The PDK used here is ASAP7 with modified .lib files: the timing, capacitance and power values were changed, while the .lef, .gds and wire RC files are unchanged. All results below are for the modified .lib, and differ from what the original PDK gives.

==> src/rtl/rpn_pkg.sv <==
// Shared constants, state encoding and error-latch helper for the RPN stack evaluator.
package rpn_pkg;
  localparam int DATA_W_DEF      = 16;
  localparam int STACK_DEPTH_DEF = 8;

  localparam logic [3:0] OP_NOP = 4'd0;
  localparam logic [3:0] OP_ADD = 4'd1;
  localparam logic [3:0] OP_SUB = 4'd2;
  localparam logic [3:0] OP_MUL = 4'd3;
  localparam logic [3:0] OP_DIV = 4'd4;
  localparam logic [3:0] OP_EOL = 4'd15;

  localparam logic [1:0] ERR_UNDERFLOW = 2'd0;
  localparam logic [1:0] ERR_OVERFLOW  = 2'd1;
  localparam logic [1:0] ERR_DIV_ZERO  = 2'd2;
  localparam logic [1:0] ERR_PROTOCOL  = 2'd3;

  typedef enum logic [1:0] {
    ST_IDLE = 2'd0,
    ST_EXEC = 2'd1,
    ST_DIV  = 2'd2,
    ST_EMIT = 2'd3
  } rpn_state_e;

  typedef struct packed {
    logic       valid;
    logic [1:0] code;
  } line_err_t;

  // The first error seen in a line is the one reported.
  function automatic line_err_t latch_err(input line_err_t cur, input logic [1:0] code);
    line_err_t nxt;
    if (cur.valid) begin
      nxt = cur;
    end else begin
      nxt.valid = 1'b1;
      nxt.code  = code;
    end
    return nxt;
  endfunction
endpackage

==> src/rtl/rpn_divider.sv <==
// Sequential restoring unsigned divider: one quotient bit per cycle, done pulses
// DATA_W cycles after start. Divisor must be non-zero.
module rpn_divider
  import rpn_pkg::*;
#(
  parameter int DATA_W = DATA_W_DEF
) (
  input  logic              clk,
  input  logic              rst_n,
  input  logic              start,
  input  logic [DATA_W-1:0] dividend,
  input  logic [DATA_W-1:0] divisor,
  output logic              done,
  output logic [DATA_W-1:0] quotient
);
  localparam int CW = $clog2(DATA_W + 1);

  logic [DATA_W:0]   rem_q, rem_d;
  logic [DATA_W-1:0] quo_q, quo_d;
  logic [DATA_W-1:0] dvs_q, dvs_d;
  logic [CW-1:0]     cnt_q, cnt_d;
  logic              run_q, run_d;
  logic              done_q, done_d;
  logic [DATA_W:0]   rem_sh_s;

  // Next-state: load on start, then shift the dividend MSB into the remainder each cycle.
  always_comb begin
    rem_sh_s = {rem_q[DATA_W-1:0], quo_q[DATA_W-1]};
    rem_d    = rem_q;
    quo_d    = quo_q;
    dvs_d    = dvs_q;
    cnt_d    = cnt_q;
    run_d    = run_q;
    done_d   = 1'b0;
    if (start) begin
      rem_d = {(DATA_W + 1){1'b0}};
      quo_d = dividend;
      dvs_d = divisor;
      cnt_d = CW'(DATA_W);
      run_d = 1'b1;
    end else if (run_q) begin
      if (rem_sh_s >= {1'b0, dvs_q}) begin
        rem_d = rem_sh_s - {1'b0, dvs_q};
        quo_d = {quo_q[DATA_W-2:0], 1'b1};
      end else begin
        rem_d = rem_sh_s;
        quo_d = {quo_q[DATA_W-2:0], 1'b0};
      end
      cnt_d = cnt_q - CW'(1);
      if (cnt_q == CW'(1)) begin
        run_d  = 1'b0;
        done_d = 1'b1;
      end else begin
        run_d  = 1'b1;
      end
    end else begin
      run_d = 1'b0;
    end
  end

  // Divider state registers; reset aborts any division in flight.
  always_ff @(posedge clk or negedge rst_n) begin
    if (!rst_n) begin
      rem_q  <= {(DATA_W + 1){1'b0}};
      quo_q  <= {DATA_W{1'b0}};
      dvs_q  <= {DATA_W{1'b0}};
      cnt_q  <= {CW{1'b0}};
      run_q  <= 1'b0;
      done_q <= 1'b0;
    end else begin
      rem_q  <= rem_d;
      quo_q  <= quo_d;
      dvs_q  <= dvs_d;
      cnt_q  <= cnt_d;
      run_q  <= run_d;
      done_q <= done_d;
    end
  end

  assign done     = done_q;
  assign quotient = quo_q;
endmodule

==> src/rtl/rpn_stack_eval.sv <==
// Token-driven RPN evaluator: register-array stack, one-cycle ALU ops, sequential
// divide, and a per-line result or first-error report on EOL.
module rpn_stack_eval
  import rpn_pkg::*;
#(
  parameter int DATA_W      = DATA_W_DEF,
  parameter int STACK_DEPTH = STACK_DEPTH_DEF
) (
  input  logic              clk,
  input  logic              rst_n,
  input  logic [DATA_W-1:0] num,
  input  logic              num_ready,
  input  logic [3:0]        op,
  input  logic              op_ready,
  output logic              busy,
  output logic [DATA_W-1:0] result,
  output logic              result_valid,
  output logic              err_valid,
  output logic [1:0]        err_code
);
  localparam int DW = $clog2(STACK_DEPTH + 1);
  localparam int PW = (STACK_DEPTH > 1) ? $clog2(STACK_DEPTH) : 1;
  localparam logic [DW-1:0] DEPTH_FULL = DW'(STACK_DEPTH);

  rpn_state_e        state_q, state_d;
  logic [DATA_W-1:0] stack_q [STACK_DEPTH];
  logic [DATA_W-1:0] stack_d [STACK_DEPTH];
  logic [DW-1:0]     depth_q, depth_d;
  line_err_t         err_q, err_d;
  logic [DATA_W-1:0] pend_q, pend_d;
  logic              pend_push_q, pend_push_d;
  logic              busy_q, busy_d;
  logic [DATA_W-1:0] result_q, result_d;
  logic              result_valid_q, result_valid_d;
  logic              err_valid_q, err_valid_d;
  logic [1:0]        err_code_q, err_code_d;

  logic [PW-1:0]     top_idx_s, below_idx_s, push_idx_s;
  logic [DATA_W-1:0] opa_s, opb_s, div_quo_s;
  logic              has_two_s, token_s, div_start_s, div_done_s;

  assign top_idx_s   = PW'(depth_q - DW'(1));
  assign below_idx_s = PW'(depth_q - DW'(2));
  assign push_idx_s  = PW'(depth_q);
  assign opb_s       = stack_q[top_idx_s];
  assign opa_s       = stack_q[below_idx_s];
  assign has_two_s   = (depth_q >= DW'(2));
  assign token_s     = num_ready | op_ready;

  rpn_divider #(.DATA_W(DATA_W)) u_div (
    .clk      (clk),
    .rst_n    (rst_n),
    .start    (div_start_s),
    .dividend (opa_s),
    .divisor  (opb_s),
    .done     (div_done_s),
    .quotient (div_quo_s)
  );

  // Token acceptance, operator sequencing and line reporting.
  always_comb begin
    state_d        = state_q;
    stack_d        = stack_q;
    depth_d        = depth_q;
    err_d          = err_q;
    pend_d         = pend_q;
    pend_push_d    = pend_push_q;
    result_d       = result_q;
    err_code_d     = err_code_q;
    result_valid_d = 1'b0;
    err_valid_d    = 1'b0;
    div_start_s    = 1'b0;
    case (state_q)
      ST_IDLE: begin
        if (num_ready) begin
          if (depth_q == DEPTH_FULL) begin
            err_d = latch_err(err_q, ERR_OVERFLOW);
          end else begin
            stack_d[push_idx_s] = num;
            depth_d = depth_q + DW'(1);
          end
          err_d = op_ready ? latch_err(err_d, ERR_PROTOCOL) : err_d;
        end else if (op_ready) begin
          case (op)
            OP_ADD, OP_SUB, OP_MUL: begin
              state_d     = ST_EXEC;
              pend_push_d = has_two_s;
              err_d       = has_two_s ? err_q : latch_err(err_q, ERR_UNDERFLOW);
              case (op)
                OP_ADD:  pend_d = opa_s + opb_s;
                OP_SUB:  pend_d = opa_s - opb_s;
                default: pend_d = opa_s * opb_s;
              endcase
            end
            OP_DIV: begin
              if (!has_two_s) begin
                state_d     = ST_EXEC;
                pend_push_d = 1'b0;
                err_d       = latch_err(err_q, ERR_UNDERFLOW);
              end else if (opb_s == {DATA_W{1'b0}}) begin
                // Divide-by-zero still consumes both operands and leaves a zero.
                state_d     = ST_EXEC;
                pend_push_d = 1'b1;
                pend_d      = {DATA_W{1'b0}};
                err_d       = latch_err(err_q, ERR_DIV_ZERO);
              end else begin
                state_d     = ST_DIV;
                div_start_s = 1'b1;
              end
            end
            OP_EOL:  state_d = ST_EMIT;
            default: state_d = ST_IDLE;
          endcase
        end else begin
          state_d = ST_IDLE;
        end
      end
      ST_EXEC: begin
        err_d = token_s ? latch_err(err_q, ERR_PROTOCOL) : err_q;
        if (pend_push_q) begin
          stack_d[below_idx_s] = pend_q;
          depth_d = depth_q - DW'(1);
        end else begin
          depth_d = depth_q;
        end
        state_d = ST_IDLE;
      end
      ST_DIV: begin
        err_d = token_s ? latch_err(err_q, ERR_PROTOCOL) : err_q;
        if (div_done_s) begin
          stack_d[below_idx_s] = div_quo_s;
          depth_d = depth_q - DW'(1);
          state_d = ST_IDLE;
        end else begin
          state_d = ST_DIV;
        end
      end
      ST_EMIT: begin
        if (err_q.valid) begin
          err_valid_d = 1'b1;
          err_code_d  = err_q.code;
        end else if (depth_q == DW'(1)) begin
          result_valid_d = 1'b1;
          result_d       = stack_q[0];
        end else begin
          err_valid_d = 1'b1;
          err_code_d  = (depth_q == DW'(0)) ? ERR_UNDERFLOW : ERR_PROTOCOL;
        end
        depth_d = {DW{1'b0}};
        err_d   = '0;
        state_d = ST_IDLE;
      end
      default: state_d = ST_IDLE;
    endcase
    busy_d = (state_d != ST_IDLE);
  end

  // All state and outputs registered; reset takes effect immediately.
  always_ff @(posedge clk or negedge rst_n) begin
    if (!rst_n) begin
      state_q        <= ST_IDLE;
      for (int i = 0; i < STACK_DEPTH; i++) stack_q[i] <= {DATA_W{1'b0}};
      depth_q        <= {DW{1'b0}};
      err_q          <= '0;
      pend_q         <= {DATA_W{1'b0}};
      pend_push_q    <= 1'b0;
      busy_q         <= 1'b0;
      result_q       <= {DATA_W{1'b0}};
      result_valid_q <= 1'b0;
      err_valid_q    <= 1'b0;
      err_code_q     <= 2'd0;
    end else begin
      state_q        <= state_d;
      stack_q        <= stack_d;
      depth_q        <= depth_d;
      err_q          <= err_d;
      pend_q         <= pend_d;
      pend_push_q    <= pend_push_d;
      busy_q         <= busy_d;
      result_q       <= result_d;
      result_valid_q <= result_valid_d;
      err_valid_q    <= err_valid_d;
      err_code_q     <= err_code_d;
    end
  end

  assign busy         = busy_q;
  assign result       = result_q;
  assign result_valid = result_valid_q;
  assign err_valid    = err_valid_q;
  assign err_code     = err_code_q;
endmodule

==> config.mk <==
export PLATFORM = asap7
export DESIGN_NAME = rpn_stack_eval
export DESIGN_NICKNAME = d
export VERILOG_FILES = /design/src/rtl/rpn_pkg.sv /design/src/rtl/rpn_divider.sv /design/src/rtl/rpn_stack_eval.sv
export SDC_FILE = /design/constraint.sdc
export NUM_CORES = 1
export LEC_CHECK = 0
export BUFFER_PORTS_ARGS = -buffer_cell BUFx2_ASAP7_75t_R
export CORE_MARGIN = 1.5
export CORE_UTILIZATION = 58
export CORNER = TC
export DETAILED_ROUTE_END_ITERATION = 10
export GPL_TIMING_DRIVEN = 1
export PLACE_DENSITY = 0.87
export SETUP_SLACK_MARGIN = 15.0
export SLEW_MARGIN = 20
export SYNTH_ARGS = -nofsm -noshare
export SYNTH_HDL_FRONTEND = slang
export SYNTH_SLANG_ARGS = --single-unit
export TC_NLDM_LIB_FILES = /design/modified/asap7sc7p5t_AO_RVT_TT_nldm_211120.lib /design/modified/asap7sc7p5t_INVBUF_RVT_TT_nldm_220122.lib /design/modified/asap7sc7p5t_OA_RVT_TT_nldm_211120.lib /design/modified/asap7sc7p5t_SIMPLE_RVT_TT_nldm_211120.lib /design/modified/asap7sc7p5t_SEQ_RVT_TT_nldm_220123.lib
==> constraint.sdc <==
# times in ps, capacitances in fF
create_clock -name clk -period 1370 [get_ports clk]
set_clock_uncertainty 5 [all_clocks]
set_input_delay 137 -clock clk [delete_from_list [all_inputs] [get_ports clk]]
set_output_delay 137 -clock clk [all_outputs]
set_load 10 [all_outputs]
==> asap7_excerpts/config.mk <==
# Some lines of asap7/config.mk
# A value set with ?= is a default, which the design's own settings replace.
export DONT_USE_CELLS          = *x1p*_ASAP7* *xp*_ASAP7*
export DONT_USE_CELLS          += SDF* ICG*
export MIN_ROUTING_LAYER       ?= M2
export MIN_CLK_ROUTING_LAYER   ?= M4
export MAX_ROUTING_LAYER       ?= M7
==> asap7_excerpts/tech.lef <==
# Some lines of asap7/lef/asap7_tech_1x_201209.lef
LAYER M1
  TYPE ROUTING ;
  DIRECTION VERTICAL ;
  PITCH 0.036 ;
  WIDTH 0.018 ;
END M1
LAYER M2
  TYPE ROUTING ;
  DIRECTION HORIZONTAL ;
  WIDTH 0.018 ;
  PITCH 0.045 0.036 ;
END M2
LAYER M3
  TYPE ROUTING ;
  DIRECTION VERTICAL ;
  PITCH 0.036 ;
  WIDTH 0.018 ;
END M3
LAYER M4
  TYPE ROUTING ;
  DIRECTION HORIZONTAL ;
  PITCH 0.048 ;
  WIDTH 0.024 ;
END M4
LAYER M5
  TYPE ROUTING ;
  DIRECTION VERTICAL ;
  PITCH 0.048 ;
  WIDTH 0.024 ;
END M5
LAYER M6
  TYPE ROUTING ;
  DIRECTION HORIZONTAL ;
  PITCH 0.064 ;
  WIDTH 0.032 ;
END M6
LAYER M7
  TYPE ROUTING ;
  DIRECTION VERTICAL ;
  PITCH 0.064 ;
  WIDTH 0.032 ;
  TYPE ROUTING ;
  DIRECTION VERTICAL ;
END M7
# Some lines of asap7/lef/asap7sc7p5t_28_R_1x_220121a.lef
SITE asap7sc7p5t
  CLASS CORE ;
  SIZE 0.054 BY 0.270 ;
END asap7sc7p5t
==> asap7_excerpts/setRC.tcl <==
# Some lines of asap7/setRC.tcl
# Resistance in kohm and capacitance in fF, per um of wire. Final timing uses extracted values instead.
set_layer_rc -layer M2 -resistance 4.62311E-02 -capacitance 1.84542E-01
set_layer_rc -layer M3 -resistance 3.63251E-02 -capacitance 1.53955E-01
set_layer_rc -layer M4 -resistance 2.03083E-02 -capacitance 1.89434E-01
set_layer_rc -layer M5 -resistance 1.93005E-02 -capacitance 1.71593E-01
set_layer_rc -layer M6 -resistance 1.18619E-02 -capacitance 1.76146E-01
set_layer_rc -layer M7 -resistance 1.25311E-02 -capacitance 1.47030E-01
set_wire_rc -signal -resistance 3.23151E-02 -capacitance 1.73323E-01
set_wire_rc -clock -resistance 5.13971E-02 -capacitance 1.44549E-01
==> asap7_excerpts/modified/cells.lib <==
/* modified .lib (not the original values) */
/* An excerpt, not the whole library; the values are the modified ones that the flow read. It holds,
   for a selection of cell families, the type with the most total area after synthesis of run 1. It
   also covers part of the worst setup path after synthesis of run 1. Delay tables are given for
   some arcs of that path, cut to the rows and columns near its slews and loads. Of an arc's
   conditions, only those that set its delay on the path are kept. The other tables are samples, cut
   to their first index points. All files have the units and conditions of the first. Everything
   else is left out. */
/* /design/modified/asap7sc7p5t_AO_RVT_TT_nldm_211120.lib (modified) */
library (asap7sc7p5t_AO_RVT_TT_nldm_211120) {
  delay_model : table_lookup;
  capacitive_load_unit (1,ff);
  leakage_power_unit : "1pW";
  time_unit : "1ps";
  voltage_unit : "1V";
  input_threshold_pct_fall : 50;
  input_threshold_pct_rise : 50;
  nom_voltage : 0.7;
  output_threshold_pct_fall : 50;
  output_threshold_pct_rise : 50;
  slew_lower_threshold_pct_fall : 10;
  slew_lower_threshold_pct_rise : 10;
  slew_upper_threshold_pct_fall : 90;
  slew_upper_threshold_pct_rise : 90;
  lu_table_template (delay_template_7x7_x1) {
    variable_1 : input_net_transition;
    variable_2 : total_output_net_capacitance;
  }
  cell (AO21x1_ASAP7_75t_R) {
    area : 0.08748;
    leakage_power () {
      value : 177.146;
    }
    pin (Y) {
      direction : output;
      function : "(A1 * A2) + (B)";
      timing () {
        related_pin : "A2";
        timing_sense : positive_unate;
        timing_type : combinational;
        cell_fall (delay_template_7x7_x1) {
          index_1 ("10, 20");
          index_2 ("0.72, 1.44");
          values ( \
            "32.7166, 37.579", \
            "37.5751, 42.4241" \
          );
        }
      }
    }
    pin (A1) {
      direction : input;
      capacitance : 0.578266;
    }
    pin (A2) {
      direction : input;
      capacitance : 0.592821;
    }
    pin (B) {
      direction : input;
      capacitance : 0.593566;
    }
  }
}
/* /design/modified/asap7sc7p5t_INVBUF_RVT_TT_nldm_220122.lib (modified) */
library (asap7sc7p5t_INVBUF_RVT_TT_nldm_211120) {
  lu_table_template (delay_template_7x7_x1) {
    variable_1 : input_net_transition;
    variable_2 : total_output_net_capacitance;
  }
  cell (BUFx2_ASAP7_75t_R) {
    area : 0.0729;
    leakage_power () {
      value : 184.175;
    }
    pin (Y) {
      direction : output;
      function : "A";
      timing () {
        related_pin : "A";
        timing_sense : positive_unate;
        timing_type : combinational;
        cell_fall (delay_template_7x7_x1) {
          index_1 ("10, 20, 40");
          index_2 ("2.88, 5.76, 11.52, 23.04");
          values ( \
            "24.6182, 30.1974, 40.4568, 60.4585", \
            "28.4282, 33.9364, 44.304, 64.2958", \
            "35.4269, 41.028, 51.3288, 71.2317" \
          );
        }
      }
    }
    pin (A) {
      direction : input;
      capacitance : 0.577021;
    }
  }
  cell (INVx1_ASAP7_75t_R) {
    area : 0.04374;
    leakage_power () {
      value : 76.7382;
    }
    pin (Y) {
      direction : output;
      function : "!A";
      timing () {
        related_pin : "A";
        timing_sense : negative_unate;
        timing_type : combinational;
        cell_rise (delay_template_7x7_x1) {
          index_1 ("5, 10, 20");
          index_2 ("0.72, 1.44, 2.88");
          values ( \
            "11.3968, 16.2381, 25.6996", \
            "14.3539, 19.1662, 28.5663", \
            "19.1288, 25.1932, 34.9216" \
          );
        }
      }
    }
    pin (A) {
      direction : input;
      capacitance : 0.588932;
    }
  }
}
/* /design/modified/asap7sc7p5t_OA_RVT_TT_nldm_211120.lib (modified) */
library (asap7sc7p5t_OA_RVT_TT_nldm_211120) {
  lu_table_template (delay_template_7x7_x1) {
    variable_1 : input_net_transition;
    variable_2 : total_output_net_capacitance;
  }
  power_lut_template (power_template_7x7_x1) {
    variable_1 : input_transition_time;
    variable_2 : total_output_net_capacitance;
  }
  cell (OA211x2_ASAP7_75t_R) {
    area : 0.11664;
    pin (Y) {
      direction : output;
      function : "(A1 * B * C) + (A2 * B * C)";
      timing () {
        related_pin : "A2";
        timing_sense : positive_unate;
        timing_type : combinational;
        cell_fall (delay_template_7x7_x1) {
          index_1 ("10, 20, 40, 80");
          index_2 ("1.44, 2.88, 5.76");
          values ( \
            "48.6728, 54.5315, 63.9222", \
            "52.9744, 58.8266, 68.2293", \
            "62.8319, 68.6116, 78.0183", \
            "78.8753, 84.9511, 94.6204" \
          );
        }
      }
    }
    pin (A1) {
      direction : input;
      capacitance : 0.449045;
    }
    pin (A2) {
      direction : input;
      capacitance : 0.475555;
    }
    pin (B) {
      direction : input;
      capacitance : 0.362307;
    }
    pin (C) {
      direction : input;
      capacitance : 0.372098;
    }
  }
  cell (OA222x2_ASAP7_75t_R) {
    area : 0.17496;
    leakage_power () {
      value : 442.043;
    }
    pin (Y) {
      direction : output;
      function : "(A1 * B1 * C1) + (A1 * B1 * C2) + (A1 * B2 * C1) + (A1 * B2 * C2) + (A2 * B1 * C1) + (A2 * B1 * C2) + (A2 * B2 * C1) + (A2 * B2 * C2)";
      internal_power () {
        related_pin : "C2";
        when : "(!A1 * A2 * !B1 * B2 * !C1)";
        rise_power (power_template_7x7_x1) {
          index_1 ("5, 10");
          index_2 ("1.44, 2.88, 5.76");
          values ( \
            "0.0845524, 0.0863517, 0.0890246", \
            "0.0844305, 0.085757, 0.0886732" \
          );
        }
      }
    }
    pin (A1) {
      direction : input;
      capacitance : 0.541945;
    }
    pin (A2) {
      direction : input;
      capacitance : 0.501796;
    }
    pin (B1) {
      direction : input;
      capacitance : 0.501029;
    }
    pin (B2) {
      direction : input;
      capacitance : 0.458999;
    }
    pin (C1) {
      direction : input;
      capacitance : 0.504603;
    }
    pin (C2) {
      direction : input;
      capacitance : 0.473972;
    }
  }
}
/* /design/modified/asap7sc7p5t_SIMPLE_RVT_TT_nldm_211120.lib (modified) */
library (asap7sc7p5t_SIMPLE_RVT_TT_nldm_211120) {
  lu_table_template (delay_template_7x7_x1) {
    variable_1 : input_net_transition;
    variable_2 : total_output_net_capacitance;
  }
  power_lut_template (power_template_7x7_x1) {
    variable_1 : input_transition_time;
    variable_2 : total_output_net_capacitance;
  }
  cell (AND2x2_ASAP7_75t_R) {
    area : 0.08748;
    leakage_power () {
      value : 190.228;
    }
    pin (Y) {
      direction : output;
      function : "(A * B)";
      timing () {
        related_pin : "A";
        timing_sense : positive_unate;
        timing_type : combinational;
        cell_fall (delay_template_7x7_x1) {
          index_1 ("10, 20, 40, 80");
          index_2 ("1.44, 2.88, 5.76, 11.52");
          values ( \
            "26.939, 30.9426, 37.442, 49.6025", \
            "31.5203, 35.3791, 41.9225, 54.007", \
            "39.7546, 43.7245, 50.3323, 62.4412", \
            "52.0919, 56.3547, 63.2872, 75.5537" \
          );
        }
      }
      internal_power () {
        related_pin : "B";
        rise_power (power_template_7x7_x1) {
          index_1 ("5, 10");
          index_2 ("1.44, 2.88");
          values ( \
            "0.0945524, 0.098833", \
            "0.0927261, 0.0969597" \
          );
        }
      }
    }
    pin (A) {
      direction : input;
      capacitance : 0.425327;
    }
    pin (B) {
      direction : input;
      capacitance : 0.463163;
    }
  }
  cell (FAx1_ASAP7_75t_R) {
    area : 0.20412;
    leakage_power () {
      value : 422.256;
    }
    pin (CON) {
      direction : output;
      function : "(!A * !B) + (!A * !CI) + (!B * !CI)";
      timing () {
        related_pin : "CI";
        timing_sense : negative_unate;
        timing_type : combinational;
        when : "(A * !B)";
        cell_fall (delay_template_7x7_x1) {
          index_1 ("20, 40");
          index_2 ("0.72, 1.44");
          values ( \
            "19.6407, 24.1271", \
            "25.4193, 30.8661" \
          );
        }
      }
    }
    pin (SN) {
      direction : output;
      function : "(A * B * !CI) + (A * !B * CI) + (!A * B * CI) + (!A * !B * !CI)";
    }
    pin (A) {
      direction : input;
      capacitance : 1.82696;
    }
    pin (B) {
      direction : input;
      capacitance : 1.99671;
    }
    pin (CI) {
      direction : input;
      capacitance : 1.49446;
    }
  }
  cell (NAND2x1_ASAP7_75t_R) {
    area : 0.08748;
    leakage_power () {
      value : 104.008;
    }
    pin (Y) {
      direction : output;
      function : "(!A) + (!B)";
      timing () {
        related_pin : "B";
        timing_sense : negative_unate;
        timing_type : combinational;
        cell_rise (delay_template_7x7_x1) {
          index_1 ("10, 20, 40");
          index_2 ("1.44, 2.88");
          values ( \
            "20.2796, 29.3251", \
            "25.841, 34.8833", \
            "34.6689, 46.0247" \
          );
        }
      }
    }
    pin (A) {
      direction : input;
      capacitance : 0.92087;
    }
    pin (B) {
      direction : input;
      capacitance : 0.921008;
    }
  }
  cell (NOR2x1_ASAP7_75t_R) {
    area : 0.08748;
    leakage_power () {
      value : 110.785;
    }
    pin (Y) {
      direction : output;
      function : "(!A * !B)";
      timing () {
        related_pin : "A";
        timing_sense : negative_unate;
        timing_type : combinational;
        cell_rise (delay_template_7x7_x1) {
          index_1 ("5, 10");
          index_2 ("0.72, 1.44, 2.88");
          values ( \
            "9.4011, 12.243, 17.8417", \
            "10.9242, 13.7885, 19.4163" \
          );
        }
      }
    }
    pin (A) {
      direction : input;
      capacitance : 0.821115;
    }
    pin (B) {
      direction : input;
      capacitance : 0.834088;
    }
  }
  cell (OR3x1_ASAP7_75t_R) {
    area : 0.08748;
    leakage_power () {
      value : 155.095;
    }
    pin (Y) {
      direction : output;
      function : "(A) + (B) + (C)";
      timing () {
        related_pin : "C";
        timing_sense : positive_unate;
        timing_type : combinational;
        cell_fall (delay_template_7x7_x1) {
          index_1 ("10, 20");
          index_2 ("1.44, 2.88");
          values ( \
            "46.3925, 54.8418", \
            "49.3511, 57.7655" \
          );
        }
      }
    }
    pin (A) {
      direction : input;
      capacitance : 0.579679;
    }
    pin (B) {
      direction : input;
      capacitance : 0.542001;
    }
    pin (C) {
      direction : input;
      capacitance : 0.542281;
    }
  }
  cell (TIEHIx1_ASAP7_75t_R) {
    area : 0.04374;
    leakage_power () {
      value : 1.62214;
    }
    pin (H) {
      direction : output;
      function : "1";
    }
  }
  cell (XNOR2x2_ASAP7_75t_R) {
    area : 0.16038;
    leakage_power () {
      value : 392.651;
    }
    pin (Y) {
      direction : output;
      function : "(A * B) + (!A * !B)";
      timing () {
        related_pin : "B";
        timing_sense : negative_unate;
        timing_type : combinational;
        when : "!A";
        cell_fall (delay_template_7x7_x1) {
          index_1 ("10, 20");
          index_2 ("1.44, 2.88");
          values ( \
            "44.8725, 49.4343", \
            "48.1801, 52.7726" \
          );
        }
      }
    }
    pin (A) {
      direction : input;
      capacitance : 1.06019;
    }
    pin (B) {
      direction : input;
      capacitance : 1.02498;
    }
  }
}
/* /design/modified/asap7sc7p5t_SEQ_RVT_TT_nldm_220123.lib (modified) */
library (asap7sc7p5t_SEQ_RVT_TT_nldm_220123) {
  lu_table_template (delay_template_7x7) {
    variable_1 : input_net_transition;
    variable_2 : total_output_net_capacitance;
  }
  power_lut_template (passive_power_template_7x1) {
    variable_1 : input_transition_time;
  }
  cell (DFFASRHQNx1_ASAP7_75t_R) {
    area : 0.37908;
    leakage_power () {
      value : 678.104;
    }
    pin (QN) {
      direction : output;
      function : "IQN";
      timing () {
        related_pin : "CLK";
        timing_sense : non_unate;
        timing_type : rising_edge;
        cell_fall (delay_template_7x7) {
          index_1 ("5, 10, 20");
          index_2 ("1.44, 2.88");
          values ( \
            "62.2023, 71.9212", \
            "64.048, 73.7716", \
            "67.6421, 77.3676" \
          );
        }
      }
    }
    pin (CLK) {
      direction : input;
      capacitance : 0.430496;
      internal_power () {
        when : "(!D * !RESETN * !SETN * !QN)";
        rise_power (passive_power_template_7x1) {
          index_1 ("5, 10");
          values ( \
            "0.213611, 0.211286" \
          );
        }
      }
    }
    pin (D) {
      direction : input;
      capacitance : 0.522361;
    }
    pin (RESETN) {
      direction : input;
      capacitance : 0.688005;
    }
    pin (SETN) {
      direction : input;
      capacitance : 1.00389;
    }
    ff (IQN,IQNN) {
      clear : "!SETN";
      clocked_on : "CLK";
      next_state : "!D";
      preset : "!RESETN";
    }
  }
}
(results with the modified .lib)
* Yosys cells after proc, flatten, opt, wreduce, memory -nomap -nowiden
Cells that the tools add are included.
** Cells by class
- Equal/unequal tests :: 26
- Reduce and logical (&&, ||, !) cells :: 20
- Add/sub/neg operators :: 7
- $mul :: 1
- $lt $le $gt $ge :: 7
- Mux-type cells :: 83
- Bitwise gates (word level) :: 6
** Operator list (number)
- 2-to-1 mux 128 bit :: 4
- bitwise mux 128 bit :: 3
- case mux 128 bit (3 select lines) :: 1
- 2-to-1 mux 16 bit :: 13
- binary-select mux 16 bit (select 3 bit) :: 2
- demux 16 bit (select 3 bit) :: 2
- case mux 16 bit (2 select lines) :: 2
- subtractor 16 bit :: 2
- 2-to-1 mux 3 bit :: 10
- 2-to-1 mux 2 bit :: 13
- 2-to-1 mux 1 bit :: 21
- >= comparator 17 x 16 -> 1 bit :: 1
- adder 16 bit :: 1
- zero test 16 bit :: 1
- multiplier 16 x 16 -> 16 bit :: 1
- 2-to-1 mux 4 bit :: 4
- case mux 4 bit (4 select lines) :: 1
- AND reduction 5 bit :: 3
- != test 2 bit (second input constant) :: 7
- >= comparator 4 bit (second input constant) :: 3
- NOT 3 -> 4 bit :: 3
- case mux 2 bit (3 select lines) :: 2
- 2-to-1 mux 5 bit :: 2
- != test 5 bit (second input constant) :: 2
- other kinds (34) :: 46
** Word-level totals
- Logic and storage cells :: 175
- Bits in registers :: 230
- Output and inout bits :: 21

* Depth between registers and ports, before layout
Gate-level depths: netlist of run 1.
- Depth after elaboration :: 13
- Depth in mapped cells :: 36

* By module
From an unflattened synthesis of run 1, not the netlist that was laid out.
** Second synthesis, totals
- Cell total of the unflattened synthesis :: 2643
- Area total of the unflattened synthesis :: 339.787 µm²
** By module, submodules not included
- rpn_stack_eval :: sequential area each 66.339 µm², cells each 2260, instances 1, area each 286.162 µm²
- rpn_divider :: sequential area each 20.849 µm², cells each 383, instances 1, area each 53.625 µm²

* Worst setup path after synthesis of run 1
OpenSTA, ideal clock, no wires.
- Kind :: register to register
- Start :: register depth_q[1]
- End :: register pend_q[15]
- Required time :: 1339.3 ps
- Stages on the path, launching flop included :: 31
- Slack :: 26.1 ps
- Library setup time :: 25.7 ps
- Arrival time :: 1313.1 ps
- Path buffers :: 6
- Path through :: DFFASRHQNx1 BUFx12f BUFx12f BUFx2 BUFx2 BUFx2 BUFx2 OA211x2 OR3x1 AND2x2 NAND2x1 FAx1 INVx1 FAx1 INVx1 FAx1 FAx1 FAx1 INVx1 FAx1 XNOR2x2 XNOR2x2 XNOR2x2 XNOR2x2 XNOR2x2 XNOR2x2 XNOR2x2 XNOR2x2 XNOR2x2 AO21x1 OAI22x1
** Between the ends
- Cells in the longest elaborated chain, start to end :: 8
- Elaborated cells on any way between the ends :: 20
- Those cells by class :: 4 x add/sub; 1 x mul; 1 x order compare; 2 x eq/ne; 8 x mux; 2 x bitwise; 2 x reduce/logical
** Ends and longest elaborated chain
- from (decl) :: RTL line rpn_stack_eval.sv:28 : logic [DW-1:0] depth_q, depth_d;
- from (signal assigned) :: RTL line rpn_stack_eval.sv:163 : depth_q <= {DW{1'b0}};
- from (signal assigned) :: RTL line rpn_stack_eval.sv:175 : depth_q <= depth_d;
- subtractor 4 x 1 -> 4 bit or subtractor 3 x 2 -> 3 bit (tied branches)
- NOT 3 -> 4 bit (on tied branches) :: RTL line rpn_stack_eval.sv:45, rpn_stack_eval.sv:46
- binary-select mux 16 bit (select 3 bit) (on tied branches) :: RTL line rpn_stack_eval.sv:45, rpn_stack_eval.sv:46
- 2-to-1 mux 16 bit (on tied branches) (2 in a row) :: RTL line rpn_stack_eval.sv:45, rpn_stack_eval.sv:46
- multiplier 16 x 16 -> 16 bit, or another cell as far along :: RTL line rpn_stack_eval.sv:92 : default: pend_d = opa_s * opb_s;
- case mux 16 bit (2 select lines) or != test 2 bit (tied branches)
- case mux 16 bit (2 select lines) or AND reduction 6 bit (tied branches)
- to (signal assigned) :: RTL line rpn_stack_eval.sv:165 : pend_q <= {DATA_W{1'b0}};
- to (signal assigned) :: RTL line rpn_stack_eval.sv:177 : pend_q <= pend_d;
- to (decl) :: RTL line rpn_stack_eval.sv:30 : logic [DATA_W-1:0] pend_q, pend_d;
Parallel ways exist; a longest one is shown, timed or not. The select of a mux whose other input is x is not followed.
A chain may end at the register's enable or synchronous reset.

* Worst setup path after layout of run 1
Same ends and word-level chain as after synthesis.

* Cells and area after synthesis of run 1, for the excerpt's cell types
** Cells by type
- DFFASRHQNx1 :: number 230, area 87.188 µm²
- OA222x2 :: number 146, area 25.544 µm²
- AND2x2 :: number 273, area 23.882 µm²
- AO21x1 :: number 244, area 21.345 µm²
- XNOR2x2 :: number 127, area 20.368 µm²
- FAx1 :: number 84, area 17.146 µm²
- BUFx2 :: number 219, area 15.965 µm²
- NAND2x1 :: number 173, area 15.134 µm²
- INVx1 :: number 232, area 10.148 µm²
- OA211x2 :: number 83, area 9.681 µm²
- NOR2x1 :: number 80, area 6.998 µm²
- OR3x1 :: number 48, area 4.199 µm²
- TIEHIx1 :: number 1, area 0.044 µm²
- types not in the excerpt (27) :: number 550, area 68.030 µm²
- total :: number 2490, area 325.673 µm²

* Worst setup path after synthesis of run 1, arc by arc
OpenSTA, ideal clock, no wires.
** Launch
- Kind :: register to register
- Launch clock arrival :: 0.0 ps
** Arc by arc
- DFFASRHQNx1 :: timing arc CLK to QN, edge in and out rise to fall, slew at the input 0.0 ps, fanout 1, load capacitance 2.53 fF, arc delay 67.7 ps
- BUFx12f :: timing arc A to Y, edge in and out fall to fall, slew at the input 38.1 ps, fanout 10, load capacitance 10.94 fF, arc delay 31.0 ps
- BUFx12f :: timing arc A to Y, edge in and out fall to fall, slew at the input 13.6 ps, fanout 10, load capacitance 7.47 fF, arc delay 21.3 ps
- BUFx2 :: timing arc A to Y, edge in and out fall to fall, slew at the input 10.3 ps, fanout 10, load capacitance 5.61 fF, arc delay 30.0 ps
- BUFx2 :: timing arc A to Y, edge in and out fall to fall, slew at the input 24.5 ps, fanout 10, load capacitance 5.76 fF, arc delay 35.5 ps
- BUFx2 :: timing arc A to Y, edge in and out fall to fall, slew at the input 25.3 ps, fanout 10, load capacitance 7.70 fF, arc delay 39.3 ps
- BUFx2 :: timing arc A to Y, edge in and out fall to fall, slew at the input 32.0 ps, fanout 10, load capacitance 5.88 fF, arc delay 38.4 ps
- OA211x2 :: timing arc A2 to Y, edge in and out fall to fall, slew at the input 25.9 ps, fanout 1, load capacitance 0.54 fF, arc delay 52.2 ps
- OR3x1 :: timing arc C to Y, edge in and out fall to fall, slew at the input 18.5 ps, fanout 5, load capacitance 2.36 fF, arc delay 54.3 ps
- AND2x2 :: timing arc A to Y, edge in and out fall to fall, slew at the input 32.6 ps, fanout 8, load capacitance 5.74 fF, arc delay 47.2 ps
- NAND2x1 :: timing arc B to Y, edge in and out fall to rise, slew at the input 29.9 ps, fanout 1, load capacitance 1.49 fF, arc delay 30.6 ps
- FAx1 :: timing arc CI to CON, edge in and out rise to fall, slew at the input 35.4 ps, fanout 1, load capacitance 1.06 fF, arc delay 26.6 ps
- (+10 left out)
- FAx1 :: timing arc A to CON, edge in and out fall to rise, slew at the input 35.2 ps, fanout 1, load capacitance 1.06 fF, arc delay 31.9 ps
- XNOR2x2 :: timing arc A to Y, edge in and out rise to fall, slew at the input 46.2 ps, fanout 1, load capacitance 0.91 fF, arc delay 54.0 ps
- XNOR2x2 :: timing arc B to Y, edge in and out fall to rise, slew at the input 13.3 ps, fanout 1, load capacitance 1.02 fF, arc delay 37.5 ps
- XNOR2x2 :: timing arc B to Y, edge in and out rise to fall, slew at the input 13.6 ps, fanout 1, load capacitance 1.06 fF, arc delay 44.9 ps
- XNOR2x2 :: timing arc A to Y, edge in and out fall to rise, slew at the input 13.5 ps, fanout 1, load capacitance 1.02 fF, arc delay 38.1 ps
- XNOR2x2 :: timing arc B to Y, edge in and out rise to fall, slew at the input 13.6 ps, fanout 1, load capacitance 0.91 fF, arc delay 44.4 ps
- XNOR2x2 :: timing arc B to Y, edge in and out fall to rise, slew at the input 12.9 ps, fanout 1, load capacitance 1.02 fF, arc delay 37.4 ps
- XNOR2x2 :: timing arc B to Y, edge in and out rise to fall, slew at the input 13.6 ps, fanout 1, load capacitance 1.06 fF, arc delay 44.9 ps
- XNOR2x2 :: timing arc A to Y, edge in and out fall to rise, slew at the input 13.5 ps, fanout 1, load capacitance 1.06 fF, arc delay 38.2 ps
- XNOR2x2 :: timing arc A to Y, edge in and out rise to fall, slew at the input 14.1 ps, fanout 1, load capacitance 0.59 fF, arc delay 43.6 ps
- AO21x1 :: timing arc A2 to Y, edge in and out fall to fall, slew at the input 11.5 ps, fanout 1, load capacitance 0.90 fF, arc delay 34.7 ps
- OAI22x1 :: timing arc B1 to Y, edge in and out fall to rise, slew at the input 18.2 ps, fanout 1, load capacitance 0.52 fF, arc delay 21.9 ps
** End of the path
- Arrival time :: 1313.1 ps
- Required time :: 1339.3 ps
- Slack :: 26.1 ps

(results with the modified .lib)
==> flow_summary.toml, run 1 <==
[worst_setup_path]
arrival_ps = 1384
crit_type = "flip-flop to flip-flop"
worst_setup_path_start_kind = "flip-flop"
crit_path_max_fanout = 15
cp_data_required_time_ps = 1427
r2r_setup_slack_ps = 44
worstReg2RegEnd = "pend_q[15]"
worst-r2r-cell-count = 27
r2r-start = "depth_q[1]"
crit_path_end_kind = "flip-flop"

[global_routing]
grt_max_degree = 102
gr-total-overflow = 0
globalRouteTotalUtil = 0.155
grt_pass1_vias = 23300
grt_pass1_wl_um = 13800

[drt]
wl_per_cell_um = 3.33
drc_errors = 0
viasPerCell = 9.44
vias = 26700
detail-route-antenna-nets = 0
totalWireLength_um = 9410
dr.pass1.iters = 5
drt_iter0_drc = 1060

[logic_synthesis]
synth_ff_type = "DFFASRHQNx1"
syn_area_per_cell_um2 = 0.131
postSynthCellCount = 2490
synth_cell_types = 40
syn_area_um2 = 326
ys_seq_area_frac = 0.268
ys_seq_elements = 230
ys_warn_count = 1
async_flop_share = 1.00

[floorplan]
dieWidth_um = 26.7
coreArea_um2 = 556
die_area_um2 = 713
die_h_um = 26.7
initial_core_util = 0.586
ios = 45
num_rows = 87

[sta]
hold_ws_ps = 41.9
fin_crit_ps = 1326
worst_slew_margin_rel = 0.273
rsz0062_at_grt = "yes"
setup-violations-final = 0
maxSlewViolCount = 0
fmax_mhz = 754
tightestPinTransition_ps = 233
fin_crit_sh = 0.968
finalHoldViolCount = 0

[status]
outcome = "finished clean"

[clocking]
cts_tree = "done"
numCtsBuffers = 14
cts_root_buf = "BUFx8"
clock_sinks = 230
htreeDepth = 1
clock_latency_ps = 96
clk_path_buf_depth = 3
ctsHoldBuffers = 0
path_clk_slew_ps = 23

[placed_design]
dp_hpwl_um = 6780
gp_congestion = 0.695
port_buffers = 44
placed_cell_area_um2 = 334

[finish]
diodes = 0
fin_area_um2 = 344
nFillCells = 2540
drive_gt1_frac = 0.392
fin_nets = 2756
area_growth_pct = 5.49
final_core_util = 0.618

[run]
max_cap_violations = 0

[hold_path]
hold_class = "input port to asynchronous set/reset pin"
worst max-delay path by stage:
stage / end / from / slack, ps
after floorplan: pend_q[15] / depth_q[1] / 26
after global placement: pend_q[15] / depth_q[1] / 7
after detailed placement: pend_q[15] / depth_q[1] / -7
after CTS: pend_q[15] / depth_q[2] / 18
after global routing: pend_q[15] / depth_q[1] / 15
final: pend_q[15] / depth_q[1] / 44
registers in the layout, summed over array words and instances (netlist names):
signal,flops
u_div.run_q,1
depth_q,4
result,16
result_valid,1
u_div.dvs_q,16
pend_push_q,1
u_div.cnt_q,5
busy,1
state_q,2
err_q,3
u_div.rem_q,16
stack_q,128
pend_q,16
u_div.quotient,16
err_code,2
err_valid,1
u_div.done,1
synth_stat cells (5+ instances only):
cell         number  share of area
XOR2x2           36          0.018
DFFASRHQNx1     230           0.27
MAJx2            44          0.018
NOR2x1           80          0.021
AO22x1            5         0.0020
OAI21x1          28          0.010
OR4x1             7         0.0022
OR3x1            48          0.013
OA211x2          83          0.030
AO32x1            5         0.0018
INVx1           232          0.031
OA21x2          110          0.034
AND4x1            6         0.0019
BUFx2           219          0.049
NAND2x1         173          0.046
XNOR2x2         127          0.063
OR2x2            33         0.0089
AOI211x1          8         0.0043
AOI21x1          25         0.0090
OAI22x1         139          0.062
OA222x2         146          0.078
AO221x1          17         0.0076
AND3x1           59          0.016
AND2x2          273          0.073
OA31x2            6         0.0040
FAx1             84          0.053
AO21x1          244          0.066
through the flow:
step	setup slack, ps	setup TNS, ps	std cells
2_1_floorplan	26.1	0	2719
3_3_place_gp	6.57	0	2782
3_5_place_dp	-6.66	-6.66	2784
4_1_cts	18.3	0	2817
5_1_grt	15.4	0	2830
6_report	43.6	0	2830
metal layers:
layer / wire length, µm / track usage
M2: 2390 / 0.327
M3: 4410 / 0.304
M4: 2050 / 0.0770
M5: 533 / 0.0519
M6: 26 / 0.000872
M7: 2 / 0.000552
final cells by class:
cell class / instances / area [µm²] / share of cell area
sequential: 230 / 87.2 / 0.254
clock inverter: 2 / 0.175 / 0.000509
tie: 230 / 10.1 / 0.0293
timing repair buffer: 137 / 13.0 / 0.0377
multi-input combinational: 1799 / 212 / 0.617
clock buffer: 22 / 5.70 / 0.0166
tap: 174 / 5.07 / 0.0148
inverter: 235 / 10.4 / 0.0303
timing repair inverter: 1 / 0.0583 / 0.000170
what timing repair did:
item	4_1_cts	5_1_grt
resized for setup	9	12
endpoints found under the hold margin	0	0
cloned	1	0
setup buffers	8	8
endpoints found under the setup margin	2	2
pin swaps	4	10
worst max-delay path: stages (launching register included):
cell and delay, ps:
DFFASRHQNx1 69, BUFx6f 30, NAND2x2 33, XNOR2x2 79, BUFx3 41, OR3x1 44
OA21x2 51, NAND2x1 51, FAx1 31, INVx1 37, FAx1 75, FAx1 60
INVx1 39, FAx1 77, FAx1 52, INVx1 35, FAx1 34, XNOR2x2 55
XNOR2x2 38, XNOR2x2 45, XNOR2x2 38, XNOR2x2 45, XNOR2x2 38, XNOR2x2 45
XNOR2x2 38, XNOR2x2 44, AO21x1 35, OAI22x1 24
kinds of logic after synthesis:
| group | synth area share |
|---|---|
| adders and majority gates | 0.0704 |
| DFF | 0.268 |
| other | 0.000134 |
| buffers and inverters | 0.0834 |
| AOI/OAI and AO/OA | 0.313 |
| xor gates and xnor gates | 0.0803 |
| and+or+nand+nor | 0.185 |
placed cells by master (no fill, tap or decap), types with 79 or more instances in the layout:
cell	synthesis	routed
BUFx3	3	79
AND2x2	273	268
FAx1	84	84
NAND2x1	173	169
AO21x1	244	244
TIEHIx1	1	230
OAI22x1	139	139
OA211x2	83	83
XNOR2x2	127	127
INVx1	232	230
OA21x2	110	110
DFFASRHQNx1	230	230
OA222x2	146	146
Power of run 1 is not shown: default switching activity piles up to over one toggle a cycle in this logic, so the estimate is an artifact.
==> run 2, diff against run 1 <==
--- a/config.mk
+++ b/config.mk
@@ -11,7 +11,7 @@
 export CORNER = TC
 export DETAILED_ROUTE_END_ITERATION = 10
 export GPL_TIMING_DRIVEN = 1
-export PLACE_DENSITY = 0.87
+export PLACE_DENSITY_LB_ADDON = 0.3
 export SETUP_SLACK_MARGIN = 15.0
 export SLEW_MARGIN = 20
 export SYNTH_ARGS = -nofsm -noshare
(results with the modified .lib)
==> run 2 against run 1 <==
Die area unchanged. Wire length is 2.3% higher. Critical path depth is the same. Sequential cell count did not move. Design area grew 0.68%. Non-clock buffer count up 7. Count of clock-buffer cells in the layout shrank 1. Core utilization up 0.42 points. Cell count grew 0.28%. Register-to-register slack worse by 11 ps. Via count shrank 0.55%. Global-route usage up 0.30 points. Critical path type unchanged. Critical endpoint unchanged. Highest routed layer unchanged.
==> flow_summary.toml, run 2 (same netlist as run 1, synthesis figures left out) <==
[worst_setup_path]
r2r_setup_slack_ps = 33
arrival_ps = 1395
crit_path_end_kind = "flip-flop"
crit_path_max_fanout = 59
cp_data_required_time_ps = 1427
worst_setup_path_start_kind = "flip-flop"
crit_type = "flip-flop to flip-flop"

[floorplan]
coreArea_um2 = 556
die_h_um = 26.7
die_area_um2 = 713
ios = 45
num_rows = 87
initial_core_util = 0.586
dieWidth_um = 26.7

[finish]
final_cell_mix = "AND2x2, AO21x1, DFFASRHQNx1, TIEHIx1, INVx1"
fin_nets = 2763
area_growth_pct = 6.21
final_cells = 2838
drive_gt1_frac = 0.396
diodes = 0
regMostFlops = "stack_q"
final_common_cell = "AND2x2"
largest_reg_flops = 128
nFillCells = 2796
final_core_util = 0.623

[placed_design]
dp_cells = 2781
gp_congestion = 0.676
port_buffers = 44
dp_hpwl_um = 6910

[drt]
wl_m2_um = 2640
m3_length_um = 4740
drt_iter0_drc = 892
vias = 26600
totalWireLength_um = 9630
drc_errors = 0
viasPerCell = 9.36
dr.pass1.iters = 5
wl_m4_um = 1780
wl_per_cell_um = 3.39
detail-route-antenna-nets = 0

[global_routing]
gr-total-overflow = 0
grt_max_degree = 105
grt_pass1_vias = 23000
globalRouteTotalUtil = 0.158
grt_pass1_wl_um = 13900

[sta]
finalHoldViolCount = 0
tns_ps = 0
fin_crit_sh = 0.976
fmax_mhz = 748
setup-violations-final = 0
fin_crit_ps = 1337
maxSlewViolCount = 0
tightestPinTransition_ps = 299
rsz0062_at_grt = "yes"
hold_ws_ps = 28.6
worst_slew_margin_rel = 0.0642

[clocking]
cts_tree = "done"
cts_root_buf = "BUFx8"
path_clk_slew_ps = 20
clock_sinks = 230
clock_latency_ps = 98
clk_path_buf_depth = 3
ctsHoldBuffers = 0
htreeDepth = 1
numCtsBuffers = 15

[status]
outcome = "finished clean"

[hold_path]
hold_class = "input port to asynchronous set/reset pin"

[run]
max_cap_violations = 0
-- run 2: metal layers --
layer / track usage / vias up / share of wire
M7: 0.00331 / - / 0.0023
M3: 0.328 / 3048 / 0.49
M6: 0.000697 / 8 / 0.0019
M1: - / 8697 / -
M5: 0.0424 / 23 / 0.045
M4: 0.0579 / 435 / 0.18
M2: 0.339 / 14400 / 0.27
-- run 2: worst max-delay path, stage by stage (launching register included) --
cell and delay (ps):
DFFASRHQNx1 68, BUFx6f 29, BUFx10 32, AND2x2 56, AO21x1 49, AO21x1 47, AOI21x1 38, NAND2x1 34
FAx1 57, INVx1 38, FAx1 60, INVx1 40, FAx1 77, FAx1 81, FAx1 47, INVx1 32
FAx1 33, XNOR2x2 55, XNOR2x2 39, XNOR2x2 46, XNOR2x2 39, XNOR2x2 45, XNOR2x2 38, XNOR2x2 46
XNOR2x2 39, XNOR2x2 44, AO21x1 35, OAI22x1 24
-- run 2: cell type report --
type                       count  area [µm²]  area share
clock buffer                  21        5.76      0.0166
sequential                   230        87.2       0.252
clock inverter                 5        1.14     0.00329
inverter                     235        10.4      0.0301
timing repair buffer         144        13.7      0.0397
multi-input combinational   1799         213       0.614
tie                          230        10.1      0.0291
tap                          174        5.07      0.0147
-- run 2: repair_timing --
action / in CTS / in global routing
cloned: 0 / 1
endpoints found under the setup margin: 2 / 2
setup buffers: 9 / 18
pin swaps: 5 / 20
hold endpoints to repair: 0 / 0
gates resized for setup: 8 / 32
-- run 2: final timing paths --
| kind | depth (start not counted) | end | startpoint |
|---|---|---|---|
| worst max-delay path | 27 | pend_q[15] | depth_q[1] |
| worst min-delay path | 1 | result[7] | rst_n |
| worst max register to register | 27 | pend_q[15] | depth_q[1] |
| worst min register to register | 1 | stack_q[31] | stack_q[31] |
| max in group asynchronous | 2 | u_div.rem_q[10] | rst_n |
| min in group clk | 1 | stack_q[31] | stack_q[31] |
-- run 2: per-stage QoR --
step,setup WS [ps],instance area [µm²]
global placement,-1.18,334
global route,12.6,346
floorplan,26.1,336
CTS,18.7,342
finish,32.5,346
detailed placement,-18.7,334
Power of run 2 is left out for the same reason.
==> run 3, diff against run 2 <==
--- a/config.mk
+++ b/config.mk
@@ -12,7 +12,7 @@
 export DETAILED_ROUTE_END_ITERATION = 10
 export GPL_TIMING_DRIVEN = 1
 export PLACE_DENSITY_LB_ADDON = 0.3
-export SETUP_SLACK_MARGIN = 15.0
+export SETUP_SLACK_MARGIN = 50.0
 export SLEW_MARGIN = 20
 export SYNTH_ARGS = -nofsm -noshare
 export SYNTH_HDL_FRONTEND = slang
(results with the modified .lib)
==> run 3 against run 2 <==
Via count is essentially flat. Sequential cell count is the same. Critical path depth is the same. Largest cell class unchanged.
==> flow_summary.toml, run 3 (same netlist as run 1, synthesis figures left out) <==
[worst_setup_path]
arrival_ps = 1378
worst_setup_path_start_kind = "flip-flop"
cp_data_required_time_ps = 1431
crit_path_max_fanout = 42
r2r_setup_slack_ps = 53
crit_type = "flip-flop to flip-flop"
crit_path_end_kind = "flip-flop"

[drt]
viasPerCell = 9.31
drt_iter0_drc = 984
vias = 26600
wl_per_cell_um = 3.36
m3_length_um = 4760
wl_m4_um = 1790
totalWireLength_um = 9590
wl_m2_um = 2660
detail-route-antenna-nets = 0
dr.pass1.iters = 5
drc_errors = 0

[finish]
largest_reg_flops = 128
nFillCells = 2797
final_common_cell = "AND2x2"
final_cell_mix = "AND2x2, AO21x1, DFFASRHQNx1, TIEHIx1, INVx1"
fin_nets = 2780
drive_gt1_frac = 0.398
multi_input_area_um2 = 212
area_growth_pct = 6.62
diodes = 0
regMostFlops = "stack_q"
seq_area_um2 = 87.2

[placed_design]
dp_hpwl_um = 6910
port_buffers = 44
gp_congestion = 0.713

[global_routing]
globalRouteTotalUtil = 0.157
grt_max_degree = 134
grt_pass1_vias = 23100
gr-total-overflow = 0
grt_pass1_wl_um = 13900

[sta]
finalHoldViolCount = 0
setup-violations-final = 0
worst_slew_margin_rel = 0.259
fmax_mhz = 759
rsz0062_at_grt = "yes"
hold_ws_ps = 34.6
fin_crit_ps = 1317
tightestPinTransition_ps = 237
tns_ps = 0
fin_crit_sh = 0.961
maxSlewViolCount = 0

[clocking]
ctsHoldBuffers = 0
cts_root_buf = "BUFx8"
clock_latency_ps = 96
clock_sinks = 230
path_clk_slew_ps = 18
numCtsBuffers = 14
clk_path_buf_depth = 3
cts_tree = "done"
htreeDepth = 1

[floorplan]
die_h_um = 26.7
dieWidth_um = 26.7
ios = 45
coreArea_um2 = 556
num_rows = 87
initial_core_util = 0.586
die_area_um2 = 713

[hold_path]
hold_class = "input port to asynchronous set/reset pin"

[status]
outcome = "finished clean"

[run]
max_cap_violations = 0
==> run 3: cell types whose count changed in the layout (fill, tap and decap cells not counted), moves of 2 or more <==
cell    change
BUFx3      +17
BUFx4       +2
BUFx6f      -2
INVx3       -2
INVx5       +2
==> run 3: metal layers <==
metal  GRT usage  part of all wire  vias up
M5        0.0360             0.039       16
M4        0.0558              0.19      378
M7       0.00118           0.00042        -
M2         0.345              0.28    14400
M6      0.000610            0.0010        2
M3         0.329              0.50     3028
M1             -                 -     8730
==> run 3: path summary, 6_finish.rpt <==
path / endpoint / from / depth (start not counted)
setup reg to reg: pend_q[15] / depth_q[0] / 27
min in group clk: stack_q[31] / stack_q[31] / 1
max in group asynchronous: u_div.rem_q[9] / rst_n / 3
setup / recovery: pend_q[15] / depth_q[0] / 27
hold reg to reg: stack_q[31] / stack_q[31] / 1
hold / removal: result[9] / rst_n / 1
==> run 3: area by class of cell <==
type / instances / share of cell area
tap: 174 / 0.0146
timing repair buffer: 162 / 0.0451
clock buffer: 20 / 0.0154
multi-input combinational: 1799 / 0.612
clock inverter: 4 / 0.00302
inverter: 235 / 0.0301
tie: 230 / 0.0290
sequential: 230 / 0.251
==> run 3: stage by stage <==
stage                     utilization  worst slack, ps  instances  cell area [µm²]
final                           0.625             53.1       2854              347
after global routing            0.625             13.8       2854              347
after CTS                       0.618             50.6       2823              343
after detailed placement        0.602             8.92       2785              334
after global placement          0.602             27.0       2785              334
after floorplan                     -             52.6       2719              336
==> run 3: critical path: stages (launching register included) <==
cell and delay [ps]:
DFFASRHQNx1 60, BUFx3 31, INVx5 29, BUFx10 40, OA211x2 76, OR3x1 69
AND2x4 46, NAND2x2 20, FAx1 47, INVx1 35, FAx1 57, INVx1 36
FAx1 75, FAx1 80, FAx1 48, INVx1 36, FAx1 37, XNOR2x2 53
XNOR2x2 39, XNOR2x2 45, XNOR2x2 38, XNOR2x2 45, XNOR2x2 38, XNOR2x2 45
XNOR2x2 38, XNOR2x2 44, AO21x1 36, OAI22x1 24
==> run 3: what timing repair did <==
item,4_1_cts,5_1_grt
setup endpoints to repair,2,3
gates resized for setup,22,15
cloned,2,0
setup buffers,12,27
pin swaps,13,29
Power of run 3 is left out for the same reason.
